## src/rtl/dmem_arb_pkg.sv

```systemverilog
// Shared types and default widths for the data-memory arbiter.
package dmem_arb_pkg;

    localparam int unsigned ADDR_W_DEF   = 32;
    localparam int unsigned DATA_W_DEF   = 32;
    localparam int unsigned MAX_LOCK_DEF = 8;
    localparam int unsigned CNT_W        = 8;
    localparam int unsigned PERF_W       = 32;

    typedef enum logic [1:0] {
        ARB   = 2'd0,
        LOCK  = 2'd1,
        FORCE = 2'd2
    } arb_state_e;

    typedef enum logic {
        OWN_CPU = 1'b0,
        OWN_DMA = 1'b1
    } owner_e;

    typedef struct packed {
        logic cpu;
        logic dma;
    } gnt_t;

endpackage

```

## src/rtl/rr_lock_fsm.sv

```systemverilog
// Round-robin arbiter with a bounded DMA burst lock.
// Grant vector is combinational from the requests and the registered state.
module rr_lock_fsm
    import dmem_arb_pkg::*;
#(
    parameter int unsigned MAX_LOCK = MAX_LOCK_DEF
) (
    input  logic clk,
    input  logic rst,
    input  logic cpu_req,
    input  logic dma_req,
    input  logic dma_lock,
    output gnt_t gnt_c
);

    localparam logic [CNT_W-1:0] MAX_C = CNT_W'(MAX_LOCK);
    localparam logic [CNT_W-1:0] ONE_C = CNT_W'(1);

    arb_state_e       state, state_n;
    owner_e           last_gnt, last_n;
    logic [CNT_W-1:0] lock_cnt, cnt_n;
    logic             cpu_g, dma_g, use_arb;

    // State, last owner and lock counter registers.
    always_ff @(posedge clk or negedge rst) begin
        if (!rst) begin
            state    <= ARB;
            last_gnt <= OWN_DMA;
            lock_cnt <= '0;
        end else begin
            state    <= state_n;
            last_gnt <= last_n;
            lock_cnt <= cnt_n;
        end
    end

    // Next state and grant selection.
    always_comb begin
        state_n = state;
        last_n  = last_gnt;
        cnt_n   = lock_cnt;
        cpu_g   = 1'b0;
        dma_g   = 1'b0;
        use_arb = 1'b0;

        case (state)
            ARB: use_arb = 1'b1;
            LOCK: begin
                if (dma_req && dma_lock) begin
                    dma_g  = 1'b1;
                    last_n = OWN_DMA;
                    cnt_n  = (lock_cnt >= MAX_C) ? lock_cnt : lock_cnt + ONE_C;
                    if ((cnt_n >= MAX_C) && cpu_req) begin
                        state_n = FORCE;
                    end
                end else begin
                    use_arb = 1'b1;
                end
            end
            FORCE: begin
                cpu_g   = cpu_req;
                last_n  = OWN_CPU;
                cnt_n   = '0;
                state_n = ARB;
            end
            default: begin
                state_n = ARB;
                cnt_n   = '0;
            end
        endcase

        // Plain round-robin, also used on the cycle a lock is released.
        if (use_arb) begin
            state_n = ARB;
            cnt_n   = '0;
            if (cpu_req && (!dma_req || (last_gnt == OWN_DMA))) begin
                cpu_g  = 1'b1;
                last_n = OWN_CPU;
            end else if (dma_req) begin
                dma_g  = 1'b1;
                last_n = OWN_DMA;
                if (dma_lock) begin
                    cnt_n   = ONE_C;
                    state_n = ((ONE_C >= MAX_C) && cpu_req) ? FORCE : LOCK;
                end
            end
        end

        gnt_c.cpu = cpu_g & rst;
        gnt_c.dma = dma_g & rst;
    end

endmodule

```

## src/rtl/dmem_arbiter.sv

```systemverilog
// Two-port (CPU / DMA) arbiter for the single-port synchronous data memory.
// Optional stall counter enabled by DMEM_ARB_PERF_EN.
module dmem_arbiter
    import dmem_arb_pkg::*;
#(
    parameter int unsigned ADDR_W   = ADDR_W_DEF,
    parameter int unsigned DATA_W   = DATA_W_DEF,
    parameter int unsigned MAX_LOCK = MAX_LOCK_DEF
) (
`ifdef DMEM_ARB_PERF_EN
    input  logic                perf_clr,
    output logic [PERF_W-1:0]   cpu_stall_cnt,
`endif
    input  logic                clk,
    input  logic                rst,
    input  logic                cpu_req,
    input  logic                cpu_we,
    input  logic [ADDR_W-1:0]   cpu_addr,
    input  logic [DATA_W-1:0]   cpu_wdata,
    input  logic [DATA_W/8-1:0] cpu_be,
    output logic                cpu_gnt,
    output logic                cpu_stall,
    output logic                cpu_rvalid,
    output logic [DATA_W-1:0]   cpu_rdata,
    input  logic                dma_req,
    input  logic                dma_we,
    input  logic [ADDR_W-1:0]   dma_addr,
    input  logic [DATA_W-1:0]   dma_wdata,
    input  logic [DATA_W/8-1:0] dma_be,
    input  logic                dma_lock,
    output logic                dma_gnt,
    output logic                dma_rvalid,
    output logic [DATA_W-1:0]   dma_rdata,
    output logic                mem_en,
    output logic                mem_we,
    output logic [ADDR_W-1:0]   mem_addr,
    output logic [DATA_W-1:0]   mem_wdata,
    output logic [DATA_W/8-1:0] mem_be,
    input  logic [DATA_W-1:0]   mem_rdata
);

    gnt_t              gnt_c;
    logic [DATA_W-1:0] cpu_rdata_q, dma_rdata_q;

    rr_lock_fsm #(.MAX_LOCK(MAX_LOCK)) u_fsm (
        .clk      (clk),
        .rst      (rst),
        .cpu_req  (cpu_req),
        .dma_req  (dma_req),
        .dma_lock (dma_lock),
        .gnt_c    (gnt_c)
    );

    assign cpu_gnt   = gnt_c.cpu;
    assign dma_gnt   = gnt_c.dma;
    assign cpu_stall = cpu_req & ~gnt_c.cpu;

    // Memory port mux; idle bus is all zeros.
    always_comb begin
        mem_en    = gnt_c.cpu | gnt_c.dma;
        mem_we    = 1'b0;
        mem_addr  = '0;
        mem_wdata = '0;
        mem_be    = '0;
        if (gnt_c.cpu) begin
            mem_we    = cpu_we;
            mem_addr  = cpu_addr;
            mem_wdata = cpu_wdata;
            mem_be    = cpu_be;
        end else if (gnt_c.dma) begin
            mem_we    = dma_we;
            mem_addr  = dma_addr;
            mem_wdata = dma_wdata;
            mem_be    = dma_be;
        end
    end

    // Read flag tagged with its owner, captured at grant time.
    always_ff @(posedge clk or negedge rst) begin
        if (!rst) begin
            cpu_rvalid <= 1'b0;
            dma_rvalid <= 1'b0;
        end else begin
            cpu_rvalid <= gnt_c.cpu & ~cpu_we;
            dma_rvalid <= gnt_c.dma & ~dma_we;
        end
    end

    // Hold the last returned word for each port.
    always_ff @(posedge clk or negedge rst) begin
        if (!rst) begin
            cpu_rdata_q <= '0;
            dma_rdata_q <= '0;
        end else begin
            if (cpu_rvalid) cpu_rdata_q <= mem_rdata;
            if (dma_rvalid) dma_rdata_q <= mem_rdata;
        end
    end

    assign cpu_rdata = cpu_rvalid ? mem_rdata : cpu_rdata_q;
    assign dma_rdata = dma_rvalid ? mem_rdata : dma_rdata_q;

`ifdef DMEM_ARB_PERF_EN
    // Saturating count of CPU stall cycles.
    always_ff @(posedge clk or negedge rst) begin
        if (!rst) begin
            cpu_stall_cnt <= '0;
        end else if (perf_clr) begin
            cpu_stall_cnt <= '0;
        end else if (cpu_stall && (cpu_stall_cnt != {PERF_W{1'b1}})) begin
            cpu_stall_cnt <= cpu_stall_cnt + PERF_W'(1);
        end
    end
`endif

endmodule

```

## config.mk

```make
export PLATFORM = asap7
export DESIGN_NAME = dmem_arbiter
export DESIGN_NICKNAME = d
export VERILOG_FILES = /design/src/rtl/dmem_arb_pkg.sv /design/src/rtl/rr_lock_fsm.sv /design/src/rtl/dmem_arbiter.sv
export SDC_FILE = /design/constraint.sdc
export NUM_CORES = 1
export LEC_CHECK = 0
export ABC_AREA = 1
export BUFFER_PORTS_ARGS = -buffer_cell BUFx2_ASAP7_75t_R
export CORE_MARGIN = 1
export CORE_UTILIZATION = 46
export CORNER = TC
export CTS_CLUSTER_DIAMETER = 20
export DETAILED_ROUTE_END_ITERATION = 7
export HOLD_SLACK_MARGIN = 3.0
export PLACE_DENSITY = 0.84
export SYNTH_ARGS = -nofsm -noshare
export SYNTH_HDL_FRONTEND = slang
export SYNTH_HIERARCHICAL = 1
export SYNTH_MINIMUM_KEEP_SIZE = 0
export SYNTH_SLANG_ARGS = --single-unit
```

## constraint.sdc

```tcl
# times in ps, capacitances in fF
create_clock -name clk -period 360 [get_ports clk]
set_input_delay 36 -clock clk [delete_from_list [all_inputs] [get_ports clk]]
set_output_delay 36 -clock clk [all_outputs]
set_load 2 [all_outputs]
```

==> flow_summary.yaml, run 1 <==
routing:
  drt_wl_total_um: 2220
  drt_iter0_drc: 75
  drtPass1Iterations: 4
  via_count: 6811
  wl_m4_um: 286
  drc: 0
  routed.top_layer: "M5"
  wl_m3_um: 1020
  via_per_inst: 6.05
  postRouteAntennaNets: 0
  wl_m2_um: 698
  wire_per_inst_um: 1.97
layout:
  drive_above_1_share_pct: 53.0
  stdcell_count: 1126
  finalNetCount: 1202
  area_growth_pct: 51.7
  final_area_um2: 117
  num_antenna_cells: 0
  final_util_pct: 71.7
  fillerInstances: 795
yosys:
  ys.warnings.count: 33
  yosysTopAreaCell: "DFFASRHQNx1"
  yosys.area.top_type_share_pct: 37.7
  synthFlopType: "DFFASRHQNx1"
  syn_area_um2: 77.3
  yosysMostFrequentCell: "NOR2x1"
  synth-seq-cells: 77
  ys_top_cells_by_count: "NOR2x1 (143), NAND2x1 (133), DFFASRHQNx1 (77)"
  yosysSeqAreaShare_pct: 37.7
  ys_top_cells_by_area: "DFFASRHQNx1 (38%), NOR2x1 (16%), NAND2x1 (15%)"
  synth_cells: 581
  synth.avg_cell_area_um2: 0.133
  ys_types: 23
  async_flop_share_pct: 100
setup_path:
  worst_ep_arrival_time_ps: 332
  regToRegSetupSlack_ps: 106
  crit_type: "reg2out"
  critPathMaxFanout: 11
  start_kind: "flip-flop"
  cp-end-kind: "output pin"
  crit_required_ps: 324
flow_run:
  drv_cap: 0
worst_hold_path:
  hp-class: "in2reg"
sta:
  tns_ps: -216
  worst_pin_slew_ps: 235
  finalCritPeriodShare_pct: 102
  drv_slew: 0
  finClkSkew_ps: 4.75
  rsz0062_at_grt: "yes"
  slew_headroom_pct: 26.6
  setup_ws_ps: -7.93
  clock.fmax_ghz: 2.72
  final_hold_viol_count: 0
  post-route-min-period_ps: 368
  setup-violations-final: 46
pwr:
  ir_drop_mv: 3.13
  p_leak_nw: 100
  p_total_mw: 0.855
  power_density_nw_per_um2: 7290
cts:
  insertion_delay_ps: 65
  cts_max_path_buffers: 2
  htreeDepth: 3
  cts_made_buffers: 9
  cts_sinks: 77
  clockRootBuffer: "BUFx4"
  path_clk_slew_ps: 30
  cts_tree: "built"
floorplanning:
  die_y_um: 15.0
  coreArea_um2: 164
  ios: 314
  die_width_um: 15.0
  die_area_um2: 224
  row_count: 47
  start_util_pct: 47.2
global_route:
  gr-total-overflow: 0
  grt_pass1_vias: 6601
  grt_first_pass_wirelength_um: 3310
  gr-usage-all-layers_pct: 11.4
  grt_max_degree: 75
placement:
  gp_congestion: 0.613
  hpwl_um: 1660
  placed_area_um2: 103
  io_buffers: 313
  dp_cells: 1041
run_status:
  status: "finished, violations left"
  violations: "setup timing"
==> repair_timing <==
item,CTS,global route
hold endpoints to repair,69,0
gates resized for setup,39,104
gates cloned,10,8
endpoints found under the setup margin,72,72
hold buffers,38,0
setup buffers,8,7
pin swaps,3,24
==> where the power goes <==
part | total, mW | internal (mW) | leakage (nW) | switching, mW
Combinational | 0.390 | 0.185 | 84.1 | 0.206
Sequential | 0.301 | 0.287 | 14.0 | 0.0132
Clock | 0.164 | 0.0589 | 2.07 | 0.105
Total | 0.855 | 0.531 | 100 | 0.324
==> path summary, 6_finish.rpt <==
kind | from | end | cells past startpoint
max in group asynchronous | rst | u_fsm/lock_cnt[0] | 3
worst max-delay path | u_fsm/state[0] | mem_wdata[25] | 6
worst min register to register | u_fsm/lock_cnt[4] | u_fsm/lock_cnt[4] | 1
min in group asynchronous | rst | u_fsm/state[1] | 3
worst max register to register | u_fsm/state[1] | dma_rvalid | 8
worst min-delay path | mem_rdata[16] | dma_rdata_q[16] | 4
==> metrics by stage <==
step           hold slack [ps]  worst slack (ps)
2_1_floorplan             9.33              62.8
3_3_place_gp              35.2              31.1
3_5_place_dp              35.5              25.0
4_1_cts                   6.56             -8.77
5_1_grt                   4.46             -20.8
6_report                  8.37             -7.93
==> cells in the final DEF, fill, tap and decap left out, types with 12 or more instances in the layout <==
master,count
NAND2x1,89
BUFx12f,12
DFFASRHQNx1,77
INVx1,15
NOR2x1,142
AND2x2,64
BUFx2,320
BUFx3,45
OAI21x1,74
TIEHIx1,77
NAND2x2,58
BUFx6f,12
==> routing by layer <==
layer,GRT usage [%],vias to the layer above
M1,-,2593
M2,22.8,3455
M3,21.0,543
M4,6.50,220
M5,6.67,0
M6,0,0
M7,0,-
==> registers in the layout, indices dropped and copies added (netlist names) <==
register	flops
u_fsm/lock_cnt	8
u_fsm/last_gnt	1
cpu_rvalid	1
dma_rdata_q	32
u_fsm/state	2
dma_rvalid	1
cpu_rdata_q	32
==> layout make-up <==
class / count / area (µm²) / area share, %
Multi-Input combinational cell: 447 / 45.6 / 38.8
Sequential cell: 77 / 29.2 / 24.9
Tie cell: 77 / 3.37 / 2.87
Timing Repair Buffer: 396 / 33.2 / 28.3
Clock inverter: 7 / 1.41 / 1.21
Inverter: 19 / 0.991 / 0.845
Tap cell: 94 / 2.74 / 2.34
Clock buffer: 9 / 0.919 / 0.783
==> logic make-up after synthesis <==
kind of cell,share of synthesized area [%]
flops,37.7
other cells,0.113
compound gates,12.6
buf+inv,6.97
simple gates,42.6
==> critical path, stage by stage (launching register included) <==
cell,delay [ps]
DFFASRHQNx1,72
OAI21x1,29
NOR2x1,28
OA21x2,44
BUFx4,49
OAI21x1,19
BUFx2,25
Note: power is estimated with default switching activity, not from simulation.
==> inputs of run 2 (changes only) <==
--- a/config.mk
+++ b/config.mk
@@ -8,12 +8,12 @@
 export ABC_AREA = 1
 export BUFFER_PORTS_ARGS = -buffer_cell BUFx2_ASAP7_75t_R
 export CORE_MARGIN = 1
-export CORE_UTILIZATION = 46
+export CORE_UTILIZATION = 43
 export CORNER = TC
 export CTS_CLUSTER_DIAMETER = 20
 export DETAILED_ROUTE_END_ITERATION = 7
 export HOLD_SLACK_MARGIN = 3.0
-export PLACE_DENSITY = 0.84
+export PLACE_DENSITY = 0.83
 export SYNTH_ARGS = -nofsm -noshare
 export SYNTH_HDL_FRONTEND = slang
 export SYNTH_HIERARCHICAL = 1
==> constraint.sdc (replaced) <==
# times in ps, capacitances in fF
create_clock -name clk -period 295 [get_ports clk]
set_input_delay 29.5 -clock clk [delete_from_list [all_inputs] [get_ports clk]]
set_output_delay 29.5 -clock clk [all_outputs]
set_load 2 [all_outputs]
==> run 2 against run 1 <==
The flow still finishes with violations (setup timing). Clock power grew 26%. Setup slack lost 75 ps. Hold slack lost 3.2 ps. Critical endpoint is now mem_addr[21].
==> flow_summary.yaml, run 2 (synthesized netlist as in run 1, its figures left out) <==
layout:
  finalNetCount: 1250
  area_growth_pct: 63.4
  fillerInstances: 717
  num_antenna_cells: 0
  final_util_pct: 71.6
  mostFrequentLayoutCells: "BUFx2 (288), NOR2x1 (137), BUFx3 (107)"
  final_common_cell: "BUFx2"
  top_regs: "cpu_rdata_q x32, dma_rdata_q x32, u_fsm/lock_cnt x8"
  drive_above_1_share_pct: 56.9
  multi_input_area_um2: 46.8
  regArea_um2: 29.2
  final_area_um2: 126
cts:
  cts_made_buffers: 9
  htreeDepth: 3
  cts_tree: "built"
  clockRootBuffer: "BUFx4"
  cts_max_path_buffers: 2
  path_clk_slew_ps: 29
  cts_sinks: 77
  insertion_delay_ps: 64
run_status:
  violations: "setup timing"
  status: "finished, violations left"
routing:
  drt_iter0_drc: 104
  via_count: 7297
  postRouteAntennaNets: 0
  via_per_inst: 6.19
  drtPass1Iterations: 4
  wire_per_inst_um: 2.15
  drt_wl_total_um: 2530
  drc: 0
pwr:
  pwr-share-comb_pct: 48.7
  power_density_nw_per_um2: 8900
  ir_drop_mv: 3.88
  p_sw_share_pct: 36.1
  seqPwrFrac_pct: 32.9
  p_int_mw: 0.719
  p_leak_nw: 119
  clock_power_share_pct: 18.4
  p_switching_mw: 0.407
setup_path:
  start_kind: "flip-flop"
  crit_type: "reg2out"
  cp-end-kind: "output pin"
  critPathMaxFanout: 22
  crit_required_ps: 266
  worst_ep_arrival_time_ps: 349
sta:
  hold_slack_ps: 5.17
  finClkSkew_ps: 3.94
  rsz0062_at_grt: "yes"
  drv_slew: 0
  setup-violations-final: 74
  slew_headroom_pct: 43.1
  worst_pin_slew_ps: 182
  finalCritPeriodShare_pct: 128
  post-route-min-period_ps: 378
  final_hold_viol_count: 0
  clock.fmax_ghz: 2.64
  setup_ws_ps: -83.3
floorplanning:
  coreArea_um2: 176
  ios: 314
  die_area_um2: 237
  die_y_um: 15.4
  die_width_um: 15.4
  start_util_pct: 43.8
  row_count: 49
placement:
  io_buffers: 313
  placed_area_um2: 105
  hpwl_um: 1670
  gp_congestion: 0.603
global_route:
  gr-total-overflow: 0
  grt_pass1_vias: 6711
  grt_first_pass_wirelength_um: 3340
  gr-usage-all-layers_pct: 10.9
  grt_max_degree: 78
worst_hold_path:
  hp-class: "in2reg"
flow_run:
  drv_cap: 0
run 2: changes by cell type in the layout (fill, tap and decap cells not counted), moves of 3 or more:
cell     delta
BUFx16f     +5
BUFx6f     +10
NOR2x2      +5
BUFx8       +3
BUFx4f      -4
AND2x2      -7
BUFx3      +62
NOR2x1      -5
AND2x4      +7
BUFx12f     +3
NAND2x1    -13
NAND2x2    +13
BUFx2      -32
run 2: final timing paths:
path | from | endpoint | slack, ps | cells after the start
max in group asynchronous | rst | dma_rdata_q[17] | 222 | 3
hold reg to reg | u_fsm/lock_cnt[3] | u_fsm/lock_cnt[3] | 65 | 1
setup / recovery | u_fsm/state[0] | mem_addr[21] | -83 | 9
hold / removal | mem_rdata[14] | dma_rdata_q[14] | 5 | 4
setup reg to reg | u_fsm/state[1] | dma_rvalid | 27 | 10
min in group asynchronous | rst | dma_rvalid | 8 | 3
run 2: cell type report:
class	instances	area share [%]
Multi-Input combinational cell	445	37.0
Timing Repair Buffer	446	32.7
Tie cell	77	2.66
Clock inverter	5	0.415
Sequential cell	77	23.1
Clock buffer	11	1.00
Inverter	19	0.796
Tap cell	98	2.26
run 2: what timing repair did:
| action | in CTS | in global routing |
|---|---|---|
| setup buffers | 12 | 15 |
| gates resized for setup | 101 | 146 |
| pin swaps | 36 | 29 |
| setup endpoints to repair | 93 | 126 |
| gates cloned | 6 | 19 |
| endpoints found under the hold margin | 76 | 12 |
| hold buffers | 47 | 12 |
run 2: through the flow:
stage          setup WS, ps  total power, mW  std cells  TNS [ps]
6_report              -83.3             1.13       1178     -5132
3_3_place_gp          -17.7            0.801       1052      -728
5_1_grt               -92.1             1.16       1178     -6263
3_5_place_dp          -22.4            0.806       1052      -929
4_1_cts               -69.7             1.05       1133     -4606
2_1_floorplan          4.32            0.639        656         0
run 2: power groups by stage:
stage / clock (mW) / combinational (mW) / sequential (mW)
after floorplan: 0 / 0.266 / 0.374
after global placement: 0 / 0.426 / 0.375
after detailed placement: 0 / 0.430 / 0.376
after CTS: 0.208 / 0.475 / 0.368
after global routing: 0.218 / 0.569 / 0.372
final: 0.207 / 0.549 / 0.370
run 2: routing by layer:
layer | vias up | wire (µm) | part of all wire, % | track usage [%]
M1 | 2685 | - | - | -
M6 | 4 | 8 | 0.32 | 0.397
M5 | 4 | 240 | 9.5 | 7.32
M2 | 3707 | 711 | 28 | 19.8
M4 | 244 | 333 | 13 | 6.19
M7 | - | 0 | 0 | 0
M3 | 653 | 1240 | 49 | 20.7
run 2: worst max-delay path, stage by stage (launching register included):
cell and delay, ps:
DFFASRHQNx1 73, OAI21x1 24, BUFx3 23, NOR2x2 10
OA21x2 29, BUFx6f 26, BUFx12f 26, NAND2x1 25
OAI21x1 14, BUFx2 24
==> inputs of run 3 (changes only) <==
--- a/config.mk
+++ b/config.mk
@@ -7,6 +7,7 @@
 export LEC_CHECK = 0
 export ABC_AREA = 1
 export BUFFER_PORTS_ARGS = -buffer_cell BUFx2_ASAP7_75t_R
+export CORE_ASPECT_RATIO = 1.5
 export CORE_MARGIN = 1
 export CORE_UTILIZATION = 43
 export CORNER = TC
==> run 3 against run 2 <==
The flow still finishes with violations (setup timing). First-iteration DRC count fell by 29%. Routed wire length rose by 0.36%. Die area rose by 0.47%. Design area rose by 3.9%. Sequential share of layout area fell by 0.87 points. Fmax rose by 2.3%. Critical endpoint is now mem_wdata[1]. Setup slack improved by 8.5 ps.
==> flow_summary.yaml, run 3 (synthesized netlist as in run 1, its figures left out) <==
cts:
  htreeDepth: 3
  insertion_delay_ps: 65
  path_clk_slew_ps: 27
  cts_sinks: 77
  cts_tree: "built"
  cts_max_path_buffers: 2
  cts_made_buffers: 9
  clockRootBuffer: "BUFx4"
setup_path:
  cpMostUsedCell: "OAI21x1"
  cp-end-kind: "output pin"
  start_kind: "flip-flop"
  crit_type: "reg2out"
  worst_ep_arrival_time_ps: 340
  crit_chain: "OAI21x1 -> NOR2x1 -> OA21x2 -> BUFx12f -> NAND2x1 -> OAI21x1 -> BUFx2"
  slowest_stage: "DFFASRHQNx1"
  critPathBufInv: 2
  crit_family: "compound AO/OA/AOI/OAI gates"
  crit_required_ps: 266
  critPathMaxFanout: 27
  critPathMaxStageDelay_ps: 76
floorplanning:
  ios: 314
  die_area_um2: 239
  row_count: 60
  die_width_um: 13.0
  die_y_um: 18.4
  start_util_pct: 43.8
  coreArea_um2: 177
placement:
  io_buffers: 313
  gp_congestion: 0.609
  hpwl_um: 1590
  placed_area_um2: 105
  post-place-ws_ps: -20.9
global_route:
  grt_first_pass_wirelength_um: 3270
  gr-usage-all-layers_pct: 10.6
  grt_max_degree: 73
  grt_pass1_vias: 6645
  gr-total-overflow: 0
worst_hold_path:
  hp-class: "in2reg"
layout:
  final_common_cell: "BUFx2"
  fillerInstances: 690
  num_antenna_cells: 0
  top_regs: "cpu_rdata_q x32, dma_rdata_q x32, u_fsm/lock_cnt x8"
  final_area_um2: 131
  multi_input_area_um2: 50.1
  regArea_um2: 29.2
  finalNetCount: 1257
  mostFrequentLayoutCells: "BUFx2 (275), BUFx3 (121), NOR2x1 (105)"
  drive_above_1_share_pct: 59.8
  area_growth_pct: 69.8
sta:
  worst_pin_slew_ps: 231
  setup_ws_ps: -74.8
  slew_headroom_pct: 27.9
  setup-violations-final: 80
  final_hold_viol_count: 0
  finClkSkew_ps: 4.83
  clock.fmax_ghz: 2.70
  tns_ps: -4856
  drv_slew: 0
  post-route-min-period_ps: 370
  rsz0062_at_grt: "yes"
  finalCritPeriodShare_pct: 125
routing:
  drt_iter0_drc: 74
  wl_m4_um: 387
  wl_m3_um: 1270
  via_per_inst: 6.02
  drtPass1Iterations: 4
  drt_wl_total_um: 2540
  wl_m2_um: 712
  postRouteAntennaNets: 0
  wire_per_inst_um: 2.10
  via_count: 7268
  drc: 0
run_status:
  violations: "setup timing"
  status: "finished, violations left"
pwr:
  power_density_nw_per_um2: 8980
  p_leak_nw: 123
  ir_drop_mv: 6.10
flow_run:
  drv_cap: 0
-- run 3: cell count changes in the layout (fill, tap and decap cells not counted), sizes merged --
cell | previous run | this run
CKINVDC | 0 | 3
BUF | 457 | 462
INV | 24 | 22
OA21 | 2 | 3
-- run 3: final cells by class --
type                            count  share of cell area [%]
Tie cell                           77                    2.56
Clock inverter                      6                   0.955
Clock buffer                       10                   0.855
Inverter                           19                   0.744
Sequential cell                    77                    22.2
Multi-Input combinational cell    446                    38.2
Tap cell                          120                    2.66
Timing Repair Buffer              452                    31.8
-- run 3: per-stage QoR --
stage	hold WS [ps]	power, mW	util, %	cells
after floorplan	2.83	0.639	-	656
after global placement	30.8	0.800	59.7	1077
after detailed placement	31.1	0.804	59.7	1077
after CTS	3.01	1.04	65.8	1156
after global routing	1.99	1.22	74.3	1207
final	5.41	1.18	74.3	1207
-- run 3: power by group --
group          total [mW]  internal [mW]  switching [mW]  leakage [nW]
sequential          0.375          0.351          0.0237          14.0
clock               0.207         0.0825           0.124          2.15
combinational       0.598          0.313           0.285           107
-- run 3: worst paths after layout --
path	start	to	slack (ps)	cells after the start
setup / recovery	u_fsm/state[0]	mem_wdata[1]	-75	7
hold / removal	mem_rdata[26]	cpu_rdata_q[26]	5	4
setup reg to reg	u_fsm/state[0]	dma_rvalid	41	8
hold reg to reg	u_fsm/lock_cnt[4]	u_fsm/lock_cnt[4]	65	1
max in group asynchronous	rst	u_fsm/last_gnt	151	4
min in group asynchronous	rst	u_fsm/state[0]	20	4
-- run 3: metal layers --
layer	track usage (%)	up-vias	part of all wire [%]
M1	-	2701	-
M2	20.9	3768	28
M3	20.1	625	50
M4	6.37	174	15
M5	5.14	0	6.4
M6	0	0	0
M7	0	-	0
-- run 3: tightest hold or removal path, cell delays in order --
cell and delay [ps]:
BUFx2 15, BUFx2 19, NOR2x1 11, NOR2x1 13
-- run 3: timing repair --
item	4_1_cts	5_1_grt
endpoints found under the setup margin	111	130
hold buffers	46	8
setup buffers	7	27
cloned	10	16
hold endpoints to repair	71	9
pin swaps	23	67
resized for setup	89	239
